$ cat config.mk
export PLATFORM = ihp-sg13g2
export DESIGN_NAME = sel_mem_seq_flat
export DESIGN_NICKNAME = d
export VERILOG_FILES = /design/src/rtl/sel_mem_seq_pkg.sv /design/src/rtl/sel_mem_seq_if.sv /design/src/rtl/sel_mem_seq.sv /design/src/flat_wrapper.sv
export SDC_FILE = /design/constraint.sdc
export NUM_CORES = 1
export LEC_CHECK = 0
export ABC_CLOCK_PERIOD_IN_PS = 950
export BUFFER_PORTS_ARGS = -buffer_cell sg13g2_buf_2
export CAP_MARGIN = 30
export CORE_AREA = 20 20 83 86
export DETAILED_ROUTE_END_ITERATION = 10
export DIE_AREA = 0 0 103 106
export PLACE_DENSITY = 0.47
export RECOVER_POWER = 100
export SETUP_SLACK_MARGIN = 0.3
export SLEW_MARGIN = 25
export SYNTH_ARGS = -nofsm -noshare
export SYNTH_HDL_FRONTEND = slang
export SYNTH_SLANG_ARGS = --single-unit
$ cat constraint.sdc
create_clock -name clk -period 0.95 [get_ports clk]
set_input_delay 0.095 -clock clk [delete_from_list [all_inputs] [get_ports clk]]
set_output_delay 0.095 -clock clk [all_outputs]
set_load 0.02 [all_outputs]
$ cat src/rtl/sel_mem_seq_pkg.sv
`default_nettype none
// ============================================================================
// Module      : sel_mem_seq_pkg
// Description : Shared types and widths for the memory-selector sequencer.
// Revision    : 1.0
// ============================================================================
package sel_mem_seq_pkg;

  localparam int SEL_W = 4;

  typedef enum logic [2:0] {
    IDLE  = 3'd0,
    SEL   = 3'd1,
    ISSUE = 3'd2,
    WAIT  = 3'd3,
    DONE  = 3'd4
  } state_t;

endpackage
`default_nettype wire

$ cat src/rtl/sel_mem_seq_if.sv
`default_nettype none
// ============================================================================
// Module      : sel_mem_seq_if
// Description : Control/selector/MAC handshake bundle around the sequencer.
// Revision    : 1.0
// ============================================================================
interface sel_mem_seq_if;
  import sel_mem_seq_pkg::*;

  logic             start;
  logic             abort;
  logic             mac_done;
  logic             sel_en;
  logic [SEL_W-1:0] sel_code;
  logic             mac_start;
  logic             layer;
  logic             busy;
  logic             done;

  modport master (
    output start, abort, mac_done,
    input  sel_en, sel_code, mac_start, layer, busy, done
  );

  modport slave (
    input  start, abort, mac_done,
    output sel_en, sel_code, mac_start, layer, busy, done
  );

endinterface
`default_nettype wire

$ cat src/rtl/sel_mem_seq.sv
`default_nettype none
// ============================================================================
// Module      : sel_mem_seq
// Description : Steps the selector code through layer-0 then layer-1 neurons,
//               pulsing sel_en and mac_start per neuron, awaiting mac_done.
// Revision    : 1.0
// ============================================================================
module sel_mem_seq
  import sel_mem_seq_pkg::*;
#(
  parameter int L0_NEURONS = 2,
  parameter int L1_NEURONS = 4,
  parameter int L0_BASE    = 0,
  parameter int L1_BASE    = 2
) (
  input  logic          clk,
  input  logic          rst,
  sel_mem_seq_if.slave  bus
);

  if ((L0_NEURONS < 1) || (L0_NEURONS > 16) || (L1_NEURONS < 1) || (L1_NEURONS > 16) ||
      (L0_BASE < 0) || (L1_BASE < 0) ||
      (L0_BASE + L0_NEURONS > 16) || (L1_BASE + L1_NEURONS > 16)) begin : g_param_check
    $fatal(1, "sel_mem_seq: neuron count or base code out of range");
  end

  localparam logic [SEL_W-1:0] c_l0_last = SEL_W'(L0_NEURONS - 1);
  localparam logic [SEL_W-1:0] c_l1_last = SEL_W'(L1_NEURONS - 1);
  localparam logic [SEL_W-1:0] c_l0_base = SEL_W'(L0_BASE);
  localparam logic [SEL_W-1:0] c_l1_base = SEL_W'(L1_BASE);

  state_t           r_state;
  logic             r_layer;
  logic [SEL_W-1:0] r_idx;
  logic [SEL_W-1:0] r_sel_code;

  state_t           w_state_nxt;
  logic             w_layer_nxt;
  logic [SEL_W-1:0] w_idx_nxt;
  logic [SEL_W-1:0] w_last;
  logic [SEL_W-1:0] w_code_nxt;

  always_ff @(posedge clk or posedge rst) begin
    if (rst) begin
      r_state    <= IDLE;
      r_layer    <= 1'b0;
      r_idx      <= '0;
      r_sel_code <= '0;
    end else begin
      r_state <= w_state_nxt;
      r_layer <= w_layer_nxt;
      r_idx   <= w_idx_nxt;
      // Code is latched on SEL entry so it is already valid during SEL itself.
      if (w_state_nxt == SEL) begin
        r_sel_code <= w_code_nxt;
      end
    end
  end

  always_comb begin
    w_state_nxt = r_state;
    w_layer_nxt = r_layer;
    w_idx_nxt   = r_idx;
    w_last      = r_layer ? c_l1_last : c_l0_last;

    case (r_state)
      IDLE: begin
        if (bus.start && !bus.abort) begin
          w_state_nxt = SEL;
          w_layer_nxt = 1'b0;
          w_idx_nxt   = '0;
        end
      end
      SEL:   w_state_nxt = ISSUE;
      ISSUE: w_state_nxt = WAIT;
      WAIT: begin
        if (bus.mac_done) begin
          if (r_idx < w_last) begin
            w_idx_nxt   = r_idx + 1'b1;
            w_state_nxt = SEL;
          end else if (!r_layer) begin
            w_layer_nxt = 1'b1;
            w_idx_nxt   = '0;
            w_state_nxt = SEL;
          end else begin
            w_state_nxt = DONE;
          end
        end
      end
      DONE:    w_state_nxt = IDLE;
      default: w_state_nxt = IDLE;
    endcase

    // Cancel wins over any progress; layer/idx are left where they were.
    if (bus.abort && (r_state != IDLE)) begin
      w_state_nxt = IDLE;
      w_layer_nxt = r_layer;
      w_idx_nxt   = r_idx;
    end

    w_code_nxt = (w_layer_nxt ? c_l1_base : c_l0_base) + w_idx_nxt;
  end

  assign bus.sel_en    = (r_state == SEL);
  assign bus.mac_start = (r_state == ISSUE);
  assign bus.done      = (r_state == DONE);
  assign bus.busy      = (r_state != IDLE);
  assign bus.layer     = r_layer;
  assign bus.sel_code  = r_sel_code;

endmodule
`default_nettype wire

$ cat src/flat_wrapper.sv
// flat-port wrapper written by rule: the top's interface ports become plain ports
module sel_mem_seq_flat import sel_mem_seq_pkg::*;
#(
  parameter int L0_NEURONS = 2,
  parameter int L1_NEURONS = 4,
  parameter int L0_BASE    = 0,
  parameter int L1_BASE    = 2
)
  (clk, rst, bus_start, bus_abort, bus_mac_done, bus_sel_en, bus_sel_code, bus_mac_start, bus_layer, bus_busy, bus_done);
  sel_mem_seq_if bus_i ();
  input  logic clk;
  input  logic rst;
  input wire logic [$bits(bus_i.start)-1:0] bus_start;
  input wire logic [$bits(bus_i.abort)-1:0] bus_abort;
  input wire logic [$bits(bus_i.mac_done)-1:0] bus_mac_done;
  output wire logic [$bits(bus_i.sel_en)-1:0] bus_sel_en;
  output wire logic [$bits(bus_i.sel_code)-1:0] bus_sel_code;
  output wire logic [$bits(bus_i.mac_start)-1:0] bus_mac_start;
  output wire logic [$bits(bus_i.layer)-1:0] bus_layer;
  output wire logic [$bits(bus_i.busy)-1:0] bus_busy;
  output wire logic [$bits(bus_i.done)-1:0] bus_done;
  assign bus_i.start = bus_start;
  assign bus_i.abort = bus_abort;
  assign bus_i.mac_done = bus_mac_done;
  assign bus_sel_en = bus_i.sel_en;
  assign bus_sel_code = bus_i.sel_code;
  assign bus_mac_start = bus_i.mac_start;
  assign bus_layer = bus_i.layer;
  assign bus_busy = bus_i.busy;
  assign bus_done = bus_i.done;
  sel_mem_seq #(.L0_NEURONS(L0_NEURONS), .L1_NEURONS(L1_NEURONS), .L0_BASE(L0_BASE), .L1_BASE(L1_BASE)) u_core (.clk(clk), .rst(rst), .bus(bus_i));
endmodule
==> impl_metrics.tcl <==
set metrics [dict create \
    clk_path_buf_depth 2 \
    vias 702 \
    dp_hpwl_um 1900 \
    synth_most_common_cell "dfrbpq_1" \
    setup_viol 5 \
    vias_per_cell 5.28 \
    port_buffers 13 \
    dr.pass1.iters 4 \
    drt-initial-drc-count 62 \
    wl_per_cell_um 19.4 \
    syn2layout_area_growth_pct 62.8 \
    die_x_um 103 \
    drive_gt1_share_pct 34.6 \
    post-route-period-util_pct 113 \
    startpoint "u_core.r_state[1]$_DFF_PP0_" \
    yosys.area.top_type "dfrbpq_1" \
    grt_pass1_wl_um 3980 \
    min_period_ns 1.08 \
    metal3_length_um 1120 \
    wl_metal2_um 1430 \
    hp-class "input port to asynchronous set/reset pin" \
    synth_nets 78 \
    finalHoldViolations 0 \
    fanout_violations 0 \
    synth-compound-area-share_pct 13.3 \
    finalMaxSlewViolations 0 \
    drtAntennaViolNets 0 \
    gr-total-overflow 0 \
    yosysWarnings 1 \
    antenna_found_initial 0 \
    wl_metal4_um 29 \
    synth_xor_xnor_area_share_pct 1.28 \
    timing.final.ws_setup_ns -0.128 \
    relSlewSlack_pct 93.2 \
    syn_avg_cell_area_um2 15.6 \
    synth_top_flop_cell "dfrbpq_1" \
    synthTopCellsByArea "dfrbpq_1, nor2_1, o21ai_1, a21oi_1, nand2b_1" \
    cp_max_fo 5 \
    status "complete, but fails checks" \
    start_kind "flip-flop" \
    syn_area_um2 1140 \
    die_area_um2 10900 \
    taps 0 \
    grt_pass1_vias 688 \
    crit_path_top_delay_cell "dfrbpq_2" \
    crit_family "simple AND/OR/NAND/NOR gates" \
    synthMuxAreaShare_pct 3.19 \
    clock-sinks 12 \
    clock-skew-final_ns 0.00792 \
    r2r_start "u_core.r_state[1]$_DFF_PP0_" \
    synthTopCellsByCount "dfrbpq_1, nor2_1, o21ai_1" \
    yosysSeqAreaShare_pct 51.8 \
    cp.buffers_inverters 0 \
    design_area_um2 1850 \
    leakagePower_nw 133 \
    start_util_pct 30.1 \
    cts-root-buf "buf_2" \
    p_per_area_nw_per_um2 1060 \
    cts_tree "built" \
    num_rows 16 \
    grt_max_degree 8 \
    core_um2 3770 \
    endpoint_kind "flip-flop" \
    maxCapViolations 0 \
    yosys.area_share.simple_pct 27.6 \
    ys_ff_latch 12 \
    fmax_mhz 928 \
    fp.dieH_um 106 \
    required_ns 1.02 \
    placed_area_um2 1480 \
    gp_congestion 0.491 \
    antenna_cells 0 \
    clk_latency_ns 0.17 \
    yosys.area.top_type_share_pct 51.8 \
    irDropWorstVdd_mv 5.33 \
    drc 0 \
    holdBufCountCts 0 \
    power_w 0.00195 \
    htreeDepth 1 \
    critPathArrivalTime_ns 1.14 \
    dp_slack_ns -0.152 \
    tightestPinTransition_ns 0.170 \
    io_pins 14 \
    violations "setup timing" \
    finalNetCount 139 \
    crit_type "flip-flop to flip-flop" \
    worst_path_largest_cell_delay_ns 0.20 \
    clk_pin_slew_ns 0.07 \
    ys_types 18 \
    path_cells "or3_2, nor3_2, nand2b_1, o21ai_1, xor2_1, mux2_1" \
    synth_comb_area_leader "simple AND/OR/NAND/NOR gates" \
    wl_um 2580 \
    grt_util_all_layers_pct 3.35 \
    synth_cells 73 \
    rsz0062_at_grt "true" \
    cts-buffers-inserted 3 \
]
path summary, 6_finish.rpt:
kind                                                      end  slack, ns  cells past startpoint
hold reg to reg            u_core.bus.sel_code[3]$_DFFE_PP0P_       0.29                      1
setup / recovery           u_core.bus.sel_code[1]$_DFFE_PP0P_      -0.13                      6
hold / removal             u_core.bus.sel_code[0]$_DFFE_PP0P_       0.17                      2
max in group asynchronous         u_core.r_state[0]$_DFF_PP0_       0.57                      3
min in group clk                  u_core.r_state[2]$_DFF_PP0_       0.23                      4
setup reg to reg           u_core.bus.sel_code[1]$_DFFE_PP0P_      -0.13                      6
metal layers:
layer   part of all wire (%)  vias up  global-route usage (%)
Metal2                    56      318                    9.10
Metal5                     0        -                       0
Metal4                   1.1        0                       0
Metal3                    43        9                    4.94
Metal1                     -      375                       -
power by group:
group | total, W | switching (W) | internal (W)
sequential | 0.000814 | 0.0000321 | 0.000782
clock | 0.000175 | 0.000100 | 0.0000749
combinational | 0.000965 | 0.000395 | 0.000570
layout make-up:
cell class              count  area (um^2)
inverters                   6         45.4
flip-flops and latches     12          599
clock buffers               4         34.5
multi-input cells          55          572
repair buffers             56          599
fillers                   230         1930
repair_timing:
item	CTS	global route
setup endpoints to repair	17	17
resized for setup	25	15
setup buffers	9	4
pin swaps	6	3
cell families (layout without fill, tap and decap cells):
logic type | Yosys count | count (layout)
compound gates | 16 | 16
mux | 2 | 2
xor+xnor | 1 | 1
simple gates | 36 | 36
buf+inv | 6 | 66
flops | 12 | 12
worst reg2reg max path: stages (launching register included):
cell,delay (ns)
dfrbpq_2,0.20
or3_2,0.19
nor3_2,0.15
nand2b_1,0.11
o21ai_1,0.09
xor2_1,0.12
mux2_1,0.12
metrics by stage:
stage,TNS [ns],util [%],hold slack [ns],std cells
final,-0.455,49.0,0.173,133
after global routing,-0.763,49.0,0.175,133
after CTS,-0.406,46.2,0.179,129
after detailed placement,-0.448,39.3,0.284,116
after global placement,-0.408,39.3,0.263,116
after floorplan,-0.268,-,0.156,73
cell usage in the layout (no fill, tap or decap), types with 2 or more instances in the layout:
cell / netlist / layout
nand2b_1: 5 / 4
inv_1: 6 / 5
dfrbpq_2: 0 / 6
o21ai_1: 8 / 8
buf_2: 0 / 16
buf_1: 0 / 35
dfrbpq_1: 12 / 6
nand3_1: 3 / 3
nand2_1: 5 / 4
a21oi_1: 7 / 5
mux2_1: 2 / 2
nor2_2: 0 / 5
nor2_1: 10 / 5
nor3_2: 1 / 3
and2_1: 4 / 4
buf_8: 0 / 8
nor2b_1: 3 / 2
a21oi_2: 0 / 2
registers in the layout, indices dropped and copies added (netlist names):
register / count
u_core.r_idx: 4
u_core.bus.sel_code: 4
u_core.bus.layer: 1
u_core.r_state: 3
(Power assumes the default switching activity.)
